$ cat src/rtl/mod12_wrap_monitor.sv
// Observer for a mod-12 up/down counter. Each sample is classified against
// the previous legal value; wraps are counted and notable events are queued
// in a small show-ahead FIFO drained through a valid/ready handshake.
//
// state | meaning
// ------+-------------------------------------------------------------
// ARM   | no trusted previous value; the next legal sample is stored only
// TRACK | prev_q holds the last legal sample; steps are classified
module mod12_wrap_monitor #(
    parameter int CNT_W = 8,
    parameter int DEPTH = 4
) (
    input  logic             clock,
    input  logic             reset,
    input  logic [3:0]       count_in,
    input  logic             clear,
    output logic [CNT_W-1:0] up_wraps,
    output logic [CNT_W-1:0] dn_wraps,
    output logic             ev_valid,
    input  logic             ev_ready,
    output logic [1:0]       ev_code,
    output logic [3:0]       ev_count,
    output logic             ev_ovf,
    output logic             illegal_seen
);

    localparam int             AW       = (DEPTH > 1) ? $clog2(DEPTH) : 1;
    localparam logic [AW:0]    FULL_LVL = (AW + 1)'(DEPTH);

    localparam logic [1:0] EV_WRAP_UP = 2'd0;
    localparam logic [1:0] EV_WRAP_DN = 2'd1;
    localparam logic [1:0] EV_JUMP    = 2'd2;
    localparam logic [1:0] EV_ILLEGAL = 2'd3;

    typedef enum logic {
        ARM   = 1'b0,
        TRACK = 1'b1
    } state_t;

    state_t          state_q;
    state_t          state_d;
    logic [3:0]      prev_q;

    logic            legal;
    logic            ev_push;
    logic [1:0]      ev_code_new;
    logic            inc_up;
    logic            inc_dn;

    logic [1:0]      mem_code  [DEPTH];
    logic [3:0]      mem_count [DEPTH];
    logic [AW-1:0]   wr_ptr;
    logic [AW-1:0]   rd_ptr;
    logic [AW:0]     fill;
    logic            full;
    logic            pop;
    logic            push_ok;
    logic            drop;

    assign legal    = (count_in <= 4'd11);
    assign full     = (fill == FULL_LVL);
    assign ev_valid = (fill != '0);
    assign pop      = ev_valid && ev_ready;
    // A full FIFO still accepts a push when the head leaves in the same cycle.
    assign push_ok  = ev_push && (!full || pop);
    assign drop     = ev_push && full && !pop;
    assign ev_code  = mem_code[rd_ptr];
    assign ev_count = mem_count[rd_ptr];

    // Tracker state register.
    always_ff @(posedge clock or negedge reset) begin
        if (!reset) begin
            state_q <= ARM;
        end else if (clear) begin
            state_q <= ARM;
        end else begin
            state_q <= state_d;
        end
    end

    // Next state and step classification of the current sample.
    always_comb begin
        state_d     = state_q;
        ev_push     = 1'b0;
        ev_code_new = EV_JUMP;
        inc_up      = 1'b0;
        inc_dn      = 1'b0;
        if (!legal) begin
            state_d     = ARM;
            ev_push     = 1'b1;
            ev_code_new = EV_ILLEGAL;
        end else begin
            state_d = TRACK;
            if (state_q == TRACK) begin
                if (prev_q == 4'd11 && count_in == 4'd0) begin
                    ev_push     = 1'b1;
                    ev_code_new = EV_WRAP_UP;
                    inc_up      = 1'b1;
                end else if (prev_q == 4'd0 && count_in == 4'd11) begin
                    ev_push     = 1'b1;
                    ev_code_new = EV_WRAP_DN;
                    inc_dn      = 1'b1;
                end else if (count_in == prev_q ||
                             count_in == prev_q + 4'd1 ||
                             count_in + 4'd1 == prev_q) begin
                    ev_push = 1'b0;
                end else begin
                    ev_push     = 1'b1;
                    ev_code_new = EV_JUMP;
                end
            end
        end
    end

    // Previous-sample register, saturating wrap counters and sticky flags.
    always_ff @(posedge clock or negedge reset) begin
        if (!reset) begin
            prev_q       <= 4'd0;
            up_wraps     <= '0;
            dn_wraps     <= '0;
            ev_ovf       <= 1'b0;
            illegal_seen <= 1'b0;
        end else if (clear) begin
            prev_q       <= 4'd0;
            up_wraps     <= '0;
            dn_wraps     <= '0;
            ev_ovf       <= 1'b0;
            illegal_seen <= 1'b0;
        end else begin
            if (legal) begin
                prev_q <= count_in;
            end else begin
                illegal_seen <= 1'b1;
            end
            if (inc_up && up_wraps != '1) begin
                up_wraps <= up_wraps + CNT_W'(1);
            end
            if (inc_dn && dn_wraps != '1) begin
                dn_wraps <= dn_wraps + CNT_W'(1);
            end
            if (drop) begin
                ev_ovf <= 1'b1;
            end
        end
    end

    // Event FIFO: storage, pointers and fill level.
    always_ff @(posedge clock or negedge reset) begin
        if (!reset) begin
            wr_ptr <= '0;
            rd_ptr <= '0;
            fill   <= '0;
            for (int i = 0; i < DEPTH; i++) begin
                mem_code[i]  <= 2'd0;
                mem_count[i] <= 4'd0;
            end
        end else if (clear) begin
            wr_ptr <= '0;
            rd_ptr <= '0;
            fill   <= '0;
            for (int i = 0; i < DEPTH; i++) begin
                mem_code[i]  <= 2'd0;
                mem_count[i] <= 4'd0;
            end
        end else begin
            if (push_ok) begin
                mem_code[wr_ptr]  <= ev_code_new;
                mem_count[wr_ptr] <= count_in;
                wr_ptr            <= wr_ptr + AW'(1);
            end
            if (pop) begin
                rd_ptr <= rd_ptr + AW'(1);
            end
            if (push_ok && !pop) begin
                fill <= fill + (AW + 1)'(1);
            end else if (pop && !push_ok) begin
                fill <= fill - (AW + 1)'(1);
            end
        end
    end

endmodule

$ cat config.mk
export PLATFORM = asap7
export DESIGN_NAME = mod12_wrap_monitor
export DESIGN_NICKNAME = d
export VERILOG_FILES = /design/src/rtl/mod12_wrap_monitor.sv
export SDC_FILE = /design/constraint.sdc
export NUM_CORES = 1
export LEC_CHECK = 0
export BUFFER_PORTS_ARGS = -buffer_cell BUFx2_ASAP7_75t_R
export CORE_MARGIN = 1
export CORE_UTILIZATION = 54
export CORNER = WC
export CTS_CLUSTER_DIAMETER = 15
export CTS_CLUSTER_SIZE = 30
export DETAILED_ROUTE_END_ITERATION = 12
export MAX_ROUTING_LAYER = M5
export PLACE_DENSITY_LB_ADDON = 0.2
export SYNTH_ARGS = -nofsm -noshare
export SYNTH_HDL_FRONTEND = slang
export SYNTH_SLANG_ARGS = --single-unit
$ cat constraint.sdc
# times in ps, capacitances in fF
create_clock -name clock -period 540 [get_ports clock]
set_input_delay 54 -clock clock [delete_from_list [all_inputs] [get_ports clock]]
set_output_delay 54 -clock clock [all_outputs]
set_load 0.5 [all_outputs]
==> Word level (Yosys, flattened, before mapping) <==
Index checks and enable logic that the tools add are counted.
{ "word_totals": {"ff_bits": 54, "inputBits": 8, "out_inout_bits": 25, "elab_cells": 118} }
{ "op_classes": {"n_addsub": 8, "magnitude_cmp": 4, "n_eq_ne": 9, "mux": 51, "bitwise_logic": 2, "reduce_logical": 27} }
{ "ops": {"columns": ["operator", "n"], "rows": [
  ["2-to-1 mux 8 bit", 6],
  ["2-to-1 mux 16 bit", 2],
  ["2-to-1 mux 2 bit", 11],
  ["2-to-1 mux 4 bit", 5],
  ["2-to-1 mux 1 bit", 18],
  ["adder 8 x 1 -> 8 bit (second input constant)", 2],
  ["bitwise mux 16 bit", 1],
  ["!= test 8 bit (second input constant)", 2],
  ["equality test 4 bit", 3],
  ["nonzero test 2 bit", 6],
  ["logical AND 1 bit", 11],
  ["2-to-1 mux 3 bit", 3],
  ["adder 4 x 1 -> 4 bit (second input constant)", 2],
  ["binary-select mux 4 bit (select 2 bit)", 1],
  ["bitwise mux 8 bit", 1],
  ["demux 4 bit (select 2 bit)", 1],
  ["equality test 4 bit (second input constant)", 2],
  ["zero test 4 bit", 2],
  ["greater-or-equal comparator 3 bit (second input constant)", 2],
  ["inverter 2 -> 3 bit", 2],
  ["nonzero test 3 bit", 2],
  ["adder 2 x 1 -> 2 bit (second input constant)", 2],
  ["binary-select mux 2 bit (select 2 bit)", 1],
  ["demux 2 bit (select 2 bit)", 1],
  ["other kinds (8)", 12]
]} }

==> Depth between registers and ports, before layout <==
Gate-level depths: netlist of the first run.
{ "logic_depth": {"word_depth": 15, "ltp_mapped": 9, "mapped_depth_nobuf": 7} }

==> Worst setup path before layout of the first run <==
OpenSTA, ideal clock, no wires.
{ "synth_path": {"path_kind": "register to register", "startpoint": "register prev_q[3]", "endpoint": "register mem_count[3] (netlist bit)", "setup_time_ps": 39.0, "arrival_ps": 500.1, "t_required_ps": 501.0, "path_slack_ps": 0.9, "stages_incl_launch_ff": 9, "n_path_buf": 1, "synth_period_minus_slack_ps": 539.1, "cell_sequence": "DFFASRHQNx1 > XNOR2x1 > OR4x1 > OA211x2 > AND2x4 > OR3x2 > OR4x1 > BUFx6f > OAI21x1"} }
{ "synth_between": {"elab_chain_cells": 11, "word_cells_on_any_way": 17, "cone_classes": "add/sub: 1; eq/ne: 4; mux: 5; reduce/logical: 7"} }
{ "synth_lines": {"columns": ["item", "line_no", "rtl"], "rows": [
  ["start: declaration", "42", "logic [3:0] prev_q;"],
  ["start signal: assignment", "131", "prev_q <= count_in;"],
  ["adder 4 x 1 -> 4 bit", "104", "count_in == prev_q + 4'd1 ||"],
  ["equality test 4 bit", "104", null],
  ["logical OR 1 bit", "103", "end else if (count_in == prev_q ||"],
  ["logical OR 1 bit", "104", null],
  ["2-to-1 mux 1 bit", "103", null],
  ["2-to-1 mux 1 bit", "99", "end else if (prev_q == 4'd0 && count_in == 4'd11) begin"],
  ["2-to-1 mux 1 bit *", "95", "if (prev_q == 4'd11 && count_in == 4'd0) begin"],
  ["2-to-1 mux 1 bit *", "94", "if (state_q == TRACK) begin"],
  ["2-to-1 mux 1 bit *", "88", "if (!legal) begin"],
  ["logical AND 1 bit *", "65", "assign push_ok = ev_push && (!full || pop);"],
  ["nonzero test 2 bit (no line) *", null, null],
  ["end signal: indexed assignment", "168", "mem_count[wr_ptr] <= count_in;"],
  ["end: declaration", "51", "logic [3:0] mem_count [DEPTH];"]
]} }
Every way passes the cells marked *; elsewhere a longest branch is shown, timed or not.
A chain may end at the register's enable or synchronous reset.

==> Worst setup path in the final report of the first run <==
{ "layout_path": {"startpoint": "register prev_q[1]", "endpoint": "register mem_count[2] (netlist bit)"} }
The elaborated chain is that of the path after synthesis.

==> run summary, run 1 <==
The number of placed instances, taps included, is 504. The total core area is 86.26 um^2, and the final count of hold timing violations is 0. At the end of routability-driven placement, the weighted congestion stood at 0.6112.

The run gives 3488 as the total vias in the final route. The type of the worst setup path is flip-flop to flip-flop. The die is 11.42 um tall. Summed over all nets, the switching power comes to 60.88 uW. The mean area per synthesized cell was 0.1358 um^2. The maximum clock rate is 1868 MHz.

Via count of the first global-routing pass: 3165. Arrival time of data at the critical path endpoint: 591 ps. The synthesized instance count was 353; the via count normalized by instance count was 6.734.

The routed design has 899 um of wire. The tools report the clock root buffer as BUFx2_ASAP7_75t_R. The highest net fanout along the worst path was 7; the setup-violating endpoint count in the final report was 0. Setup repair after global routing could not meet its margin everywhere. Count of antenna diodes in the layout: 0. By area the synthesized netlist is led by DFFASRHQNx1_ASAP7_75t_R (43%), OAI21x1_ASAP7_75t_R (5.8%), OR3x1_ASAP7_75t_R (5.7%). The capturing element type of the critical path is a flip-flop. The longest clock path from root to sink contains 2 buffers. The number of warnings reported in the yosys synthesis log is 1. The number of distinct library cells after synthesis is 35.

The final-layout worst hold slack came out at 1.720 ps. After clock tree synthesis, the clock-pin slew on the worst setup and hold paths is 69 ps. Proportion of layout cells with a drive suffix above 1: 0.2822. The first global-routing pass estimated 1467 um of wire. Grouping stages by cell kind, the critical path spends the most delay in simple AND/OR/NAND/NOR gates.

The minimum setup slack among reg-to-reg paths is 5 ps, and the final critical-path share of the clock period is 0.9914. The logs give 0 for the number of max-slew violations in the final report and 0 for the max-cap violation count. The total of buffers placed on input and output ports works out to 32. From synthesis to final layout, the design area changed by 15.15%.

The finished layout holds 518 standard cells, fillers aside. The layer flagged by global routing as most heavily used is M2. Total track usage: 0.1100. Before antenna repair, the detailed router went through 4 iterations. The critical path's largest stage delay is 136 ps, and the area fraction of the dominant cell type after synthesis is 0.4270. The sequential-to-total area share from yosys stat came out at 0.4270. The logs give 671.2 um for the detailed-placement wirelength estimate and 47.94 um^2 for the netlist area before placement. The die is 11.42 um wide.

The run finished with clean final reports. The run gives 0.01803 as the M4 track demand over resource in global routing. The path class of the tightest hold or removal check is input pin to async pin.

The die covers 130.5 um^2. Most frequent cell after synthesis: DFFASRHQNx1_ASAP7_75t_R. The switching power share of the total is 0.3831. Among all flip-flop cells after synthesis, the most frequent one is DFFASRHQNx1_ASAP7_75t_R. At the pin with the least slew margin, the transition time is 248.1 ps. Prior to clock tree synthesis, the placed netlist has a worst setup slack of -2.389 ps. Among all stages on the critical path, the largest delay is contributed by DFFASRHQNx1_ASAP7_75t_R. The share of flip-flops with an asynchronous set or reset works out to 1.000. Traced cell by cell, the critical path runs through XNOR2x2, AND3x1, OA21x2, AND2x4, OR3x2, OR4x2, OAI21x1. The element type at the critical path start is a flip-flop. Fraction of M3 tracks used by global routing: 0.1773.

Entering global routing, the biggest net connects 38 pins. For this run, the post-layout net count is 458. Tightest slew margin relative to the limit: 0.2248. The run gives 595 ps as the data required time of the critical path. Row generation in the floorplan step produced 34 rows. The run gives 85 ps as the clock network latency to the later pin of the worst-skew pair. The number of buffers and inverters on the critical path was 0.

For the post-layout total power, the log shows 158.9 uW. By count the netlist is led by DFFASRHQNx1_ASAP7_75t_R (54), INVx1_ASAP7_75t_R (47), OR3x1_ASAP7_75t_R (31). The post-layout minimum cycle time works out to 535.4 ps. IR analysis of the VDD net gives a maximum drop of 1.224 mV. The DRC violation total after the first TritonRoute iteration is 67. Counting the buffers created by CTS gives 5.

Final worst clock skew: 8.958 ps. TritonCTS built the clock tree. The maximum level of the CTS H-tree was 2; the post-synthesis sequential element count was 54. The logs give 0 for the sum of overflow across all layers after global routing and 486 for the number of fill cells.

The run gives 0.1981 as the M2 track demand over resource. The power density normalized to cell area is 2879 mW/mm^2, and the static power due to leakage is 577.8 nW. In this run the remaining antenna-violating nets after routing total 0. Setup slack closes at 4.621 ps. The power share of the combinational group is 0.338. Mean routed wirelength per cell: 1.736 um.

Final total negative setup slack: 0 ps. The internal power of the cells totals 97.47 uW. In this run the count of I/O pins placed on the die edge is 33. In the routed design, unresolved DRC markers number 0. The total number of clock tree sinks is 54, and the clock share of power is 0.233.

Proportion of power drawn by flip-flops and latches: 0.429. The largest total area in the synthesized netlist belongs to DFFASRHQNx1_ASAP7_75t_R. The starting density of the core is 0.5558.
==> power by group through the flow <==
stage               Sequential [mW]  Clock, mW  Combinational (mW)
floorplan                    0.0692          0              0.0439
global placement             0.0700          0              0.0517
detailed placement           0.0700          0              0.0522
CTS                          0.0681     0.0375              0.0527
global route                 0.0685     0.0399              0.0565
finish                       0.0681     0.0371              0.0537
==> per-stage QoR <==
step,cell area [um^2],utilization
after floorplan,50.26,-
after global placement,54.05,0.6266
after detailed placement,54.05,0.6266
after CTS,54.70,0.6342
after global routing,55.20,0.6400
final,55.20,0.6400
==> layout by cell type (no fill, tap or decap), drive strengths merged, types with 2 or more instances in the layout <==
cell | netlist | final
AND2 | 9 | 9
AND3 | 23 | 23
AND4 | 9 | 9
AO21 | 26 | 26
AOI21 | 6 | 6
AOI221 | 2 | 2
BUF | 24 | 67
DFFASRHQN | 54 | 54
INV | 47 | 48
NAND2 | 22 | 22
NOR2 | 14 | 14
OA21 | 9 | 9
OA211 | 10 | 10
OAI21 | 24 | 24
OR2 | 9 | 9
OR3 | 32 | 32
OR4 | 13 | 13
OR5 | 2 | 2
TIEHI | 1 | 54
XNOR2 | 8 | 8
XOR2 | 3 | 3
==> layer usage <==
layer,vias up,wire length [um]
M7,-,0
M3,205,458
M4,27,81
M6,0,0
M1,1332,-
M5,0,21
M2,1924,336
==> final timing paths <==
check,end,startpoint,depth (start not counted)
max,mem_count[2],prev_q[1],7
min,dn_wraps[2],reset,1
max reg2reg,mem_count[2],prev_q[1],7
min reg2reg,illegal_seen,illegal_seen,1
max in group asynchronous,mem_code[7],reset,2
min in group clock,prev_q[3],count_in[2],3
==> cell type report <==
| type | instances | area (um^2) | share of cell area |
|---|---|---|---|
| Clock buffer | 6 | 0.4374 | 0.007924 |
| Sequential cell | 54 | 20.47 | 0.3708 |
| Multi-Input combinational cell | 227 | 23.31 | 0.4223 |
| Inverter | 47 | 2.056 | 0.03724 |
| Timing Repair Buffer | 61 | 4.491 | 0.08135 |
| Tap cell | 68 | 1.983 | 0.03592 |
| Clock inverter | 1 | 0.08748 | 0.001585 |
| Tie cell | 54 | 2.362 | 0.04279 |
==> registers in the layout (all words and copies together), names as in the netlist <==
register and count:
fill 3, state_q 1, mem_count 16, rd_ptr 2, mem_code 8, up_wraps 8, dn_wraps 8, prev_q 4
ev_ovf 1, illegal_seen 1, wr_ptr 2
==> worst register-to-register path: cells and delay by family, from the launching register on <==
| kind | cells | stage delay [ps] |
|---|---|---|
| xor gates and xnor gates | 1 | 76 |
| and+or+nand+nor | 4 | 222 |
| DFF | 1 | 136 |
| AOI/OAI and AO/OA | 2 | 72 |
==> logic make-up after synthesis <==
group / after synthesis / synth area share
XOR/XNOR: 11 / 0.03710
AND/OR/NAND/NOR: 135 / 0.2591
other: 1 / 0.0009124
AO/OA/AOI/OAI: 81 / 0.1877
flip-flops: 54 / 0.4270
buffers and inverters: 71 / 0.08820
==> repair_timing <==
| action | CTS | global route |
|---|---|---|
| hold endpoints to repair | 1 | 0 |
| gates cloned | 0 | 0 |
| setup buffers | 0 | 6 |
| gates resized for setup | 4 | 1 |
| hold buffers | 1 | 0 |
| setup endpoints to repair | 22 | 27 |
| pin swaps | 7 | 15 |
Power figures use the tool's default switching activity.
==> run 2: changes to the inputs <==
--- a/config.mk
+++ b/config.mk
@@ -7,13 +7,14 @@
 export LEC_CHECK = 0
 export BUFFER_PORTS_ARGS = -buffer_cell BUFx2_ASAP7_75t_R
 export CORE_MARGIN = 1
-export CORE_UTILIZATION = 54
+export CORE_UTILIZATION = 35
 export CORNER = WC
 export CTS_CLUSTER_DIAMETER = 15
 export CTS_CLUSTER_SIZE = 30
 export DETAILED_ROUTE_END_ITERATION = 12
 export MAX_ROUTING_LAYER = M5
 export PLACE_DENSITY_LB_ADDON = 0.2
+export REMOVE_ABC_BUFFERS = 1
 export SYNTH_ARGS = -nofsm -noshare
 export SYNTH_HDL_FRONTEND = slang
 export SYNTH_SLANG_ARGS = --single-unit
==> run 2 against run 1 <==
The run now ends with hold timing unresolved. Cell count grew 2.9%. Core utilization shrank 23 points. Cell area grew 1.4%. Sequential power is essentially flat. Register-to-register slack gained 9 ps. Worst setup slack gained 9.0 ps. Combinational power shrank 2%. Critical path depth is the same. Flip-flop and latch count is the same. Sequential share of layout area shrank 0.51 points.
==> run summary, run 2 (synthesis gave the netlist of run 1 again) <==
The via count of the first global-routing pass was 3199 (+1.1%). The run finished, with violations left. Final-layout worst hold slack: -0.7458 ps (-2.466 ps). The die extent in y works out to 13.70 um (+20%). The total vias in the final route was 3320 (-4.8%); the final count of hold timing violations was 1 (+1). Fraction of M3 tracks used by global routing: 0.1333 (-0.04401). The run gives 585 ps (-6 ps) as the arrival time of data at the critical path endpoint. More flip-flops sit in one register than any other, and that register is mem_count.

In the layout the commonest cells are DFFASRHQNx1_ASAP7_75t_R (54), TIEHIx1_ASAP7_75t_R (54), BUFx2_ASAP7_75t_R (53). The worst setup path is captured at a flip-flop. The run gives 0.08403 (-0.02596) as the total track usage. The via count normalized by instance count works out to 6.229 (-7.5%). Post-layout instance area: 55.97 um^2 (+1.4%).

The post-layout total power was 172.5 uW (+8.5%). The total core area came out at 135.4 um^2 (+57%). Starting density of the core: 0.3540 (-0.2018). The run gives 2 (unchanged) as the maximum level of the CTS H-tree. The setup-violating endpoint count in the final report is 0 (unchanged), and the clock network latency to the later pin of the worst-skew pair is 88 ps (+3 ps). The final worst setup slack is 13.60 ps (+8.979 ps), and the floorplan die area is 187.8 um^2 (+44%).

After global routing, the most crowded layer is M2. The final critical-path share of the clock period was 0.9748 (-0.01663). Setup repair after global routing left no endpoint under its margin. The number of buffers created by CTS was 5 (unchanged); the number of buffers between clock root and the deepest sink was 2 (unchanged).

The wire length of the first global-routing pass was 1570 um (+7.0%); the count of antenna diodes in the layout was 0 (unchanged). The run gives 0 (unchanged) as the max-cap violation count. The overall die width is 13.70 um (+20%), and the area growth from synthesis to layout is 16.76%.

The run gives 35 (-7.9%) as the maximum number of pins on one net before global-route repair. The power density normalized to cell area is 3082 mW/mm^2 (+7.0%). The mean routed wirelength per cell is 1.857 um (+7.0%), and the final worst clock skew is 6.136 ps (-2.822 ps).

The total number of clock tree sinks was 54 (unchanged); the post-layout minimum cycle time was 526.4 ps (-8.979 ps). TritonCTS built the clock tree. Tightest slew margin relative to the limit: 0.2379 (+0.01315).

For the total placed cells including tap cells, the log shows 524 (+4.0%). The clock edge transition at the registers on the reported setup and hold paths was 48 ps (-20 ps); the transition time of the tightest slew-check pin was 243.9 ps (-4.207 ps). The share of the core filled with cells in the final layout was 0.4133 (-0.2266); the final routed DRC violation total was 0 (unchanged).

The number of search-and-repair iterations in the first detailed-routing pass is 4 (unchanged). The global placer's final weighted congestion is 0.5671 (-7.2%), and the number of I/O pins is 33 (unchanged). The number of flip-flops under the largest register name works out to 16 (unchanged). The number of cells in the finished layout apart from fillers was 533 (+2.9%). Clock root buffer: BUFx4_ASAP7_75t_R. The total of buffers placed on input and output ports was 32 (unchanged).

STA classifies the critical path startpoint as a flip-flop. The standard cell area after detailed placement is 54.76 um^2 (+1.3%), and the highest net fanout along the worst path is 7 (unchanged). The row count is 43 (+26%), and the maximum clock rate is 1900 MHz (+1.7%).

The checks that failed: hold timing. Data required time of the critical path: 599 ps (+3 ps). The sum of overflow across all layers after global routing is 0 (unchanged), and the final-stage net count is 454 (-0.87%). The DRC violation total after the first TritonRoute iteration is 43 (-36%).

The number of max-slew violations in the final report was 0 (unchanged). The logs give 0 (unchanged) for the final antenna-violating net count and 740 (+52%) for the number of fill cells. The M2 track demand over resource came out at 0.1502 (-0.04792). By startpoint and endpoint, the worst setup path is classified as flip-flop to flip-flop. The aggregate routed wire length came out at 990 um (+10%). The worst slack at placement is -1.060 ps (+1.328 ps), and the final total negative setup slack is 0 ps (unchanged). The proportion of layout cells with a drive suffix above 1 is 0.2752 (-0.007054).

The type of the worst min-delay path is input pin to async pin. Worst-case vdd ir drop: 1.166 mV (-4.7%). Static power due to leakage: 580.2 nW (+0.41%). The detailed-placement wirelength estimate is 724 um (+7.9%), and the number of buffers inserted by hold repair at cts is 0 (-1). The M4 track demand over resource in global routing is 0.01977 (+0.001737).
run 2: repair_timing:
| action | in CTS | in global routing |
|---|---|---|
| resized for setup | 4 | 0 |
| cloned | 0 | 0 |
| pin swaps | 0 | 9 |
| setup buffers | 0 | 1 |
| setup endpoints to repair | 15 | 19 |
run 2: power by group:
group          internal [mW]  switching, mW  leakage [nW]  total (mW)
Clock                 0.0199         0.0315          14.5      0.0514
Sequential            0.0632        0.00496           102      0.0682
Combinational         0.0243         0.0281           464      0.0528
run 2: path summary, 6_finish.rpt:
check                       startpoint            end  slack [ps]  depth (start not counted)
setup / recovery             prev_q[1]  mem_count[13]          14                          7
hold / removal                   reset    mem_code[4]        -0.7                          1
setup reg to reg             prev_q[1]  mem_count[13]          14                          7
hold reg to reg            up_wraps[7]    up_wraps[7]          91                          1
max in group asynchronous        reset    mem_code[7]         387                          2
min in group clock         count_in[3]      prev_q[2]          23                          3
run 2: layout make-up:
type                            instances  area (um^2)  share of cell area
Timing Repair Buffer                   57        4.243             0.07580
Sequential cell                        54        20.47              0.3657
Clock buffer                            6       0.6853             0.01224
Inverter                               47        2.056             0.03673
Multi-Input combinational cell        227        23.26              0.4155
Tap cell                               86        2.508             0.04480
Clock inverter                          2       0.3937            0.007033
Tie cell                               54        2.362             0.04220
run 2: routing by layer:
layer,vias up,routed length (um)
M7,-,0
M6,0,0
M5,0,11
M4,14,50
M3,106,488
M2,1875,440
M1,1325,-
run 2: critical path: stages, from the launching register on:
cell and delay, ps:
DFFASRHQNx1_ASAP7_75t_R 133, XNOR2x2_ASAP7_75t_R 76, AND3x1_ASAP7_75t_R 27, OA21x2_ASAP7_75t_R 41, AND2x4_ASAP7_75t_R 31, OR3x2_ASAP7_75t_R 64, OR4x2_ASAP7_75t_R 95, OAI21x1_ASAP7_75t_R 27
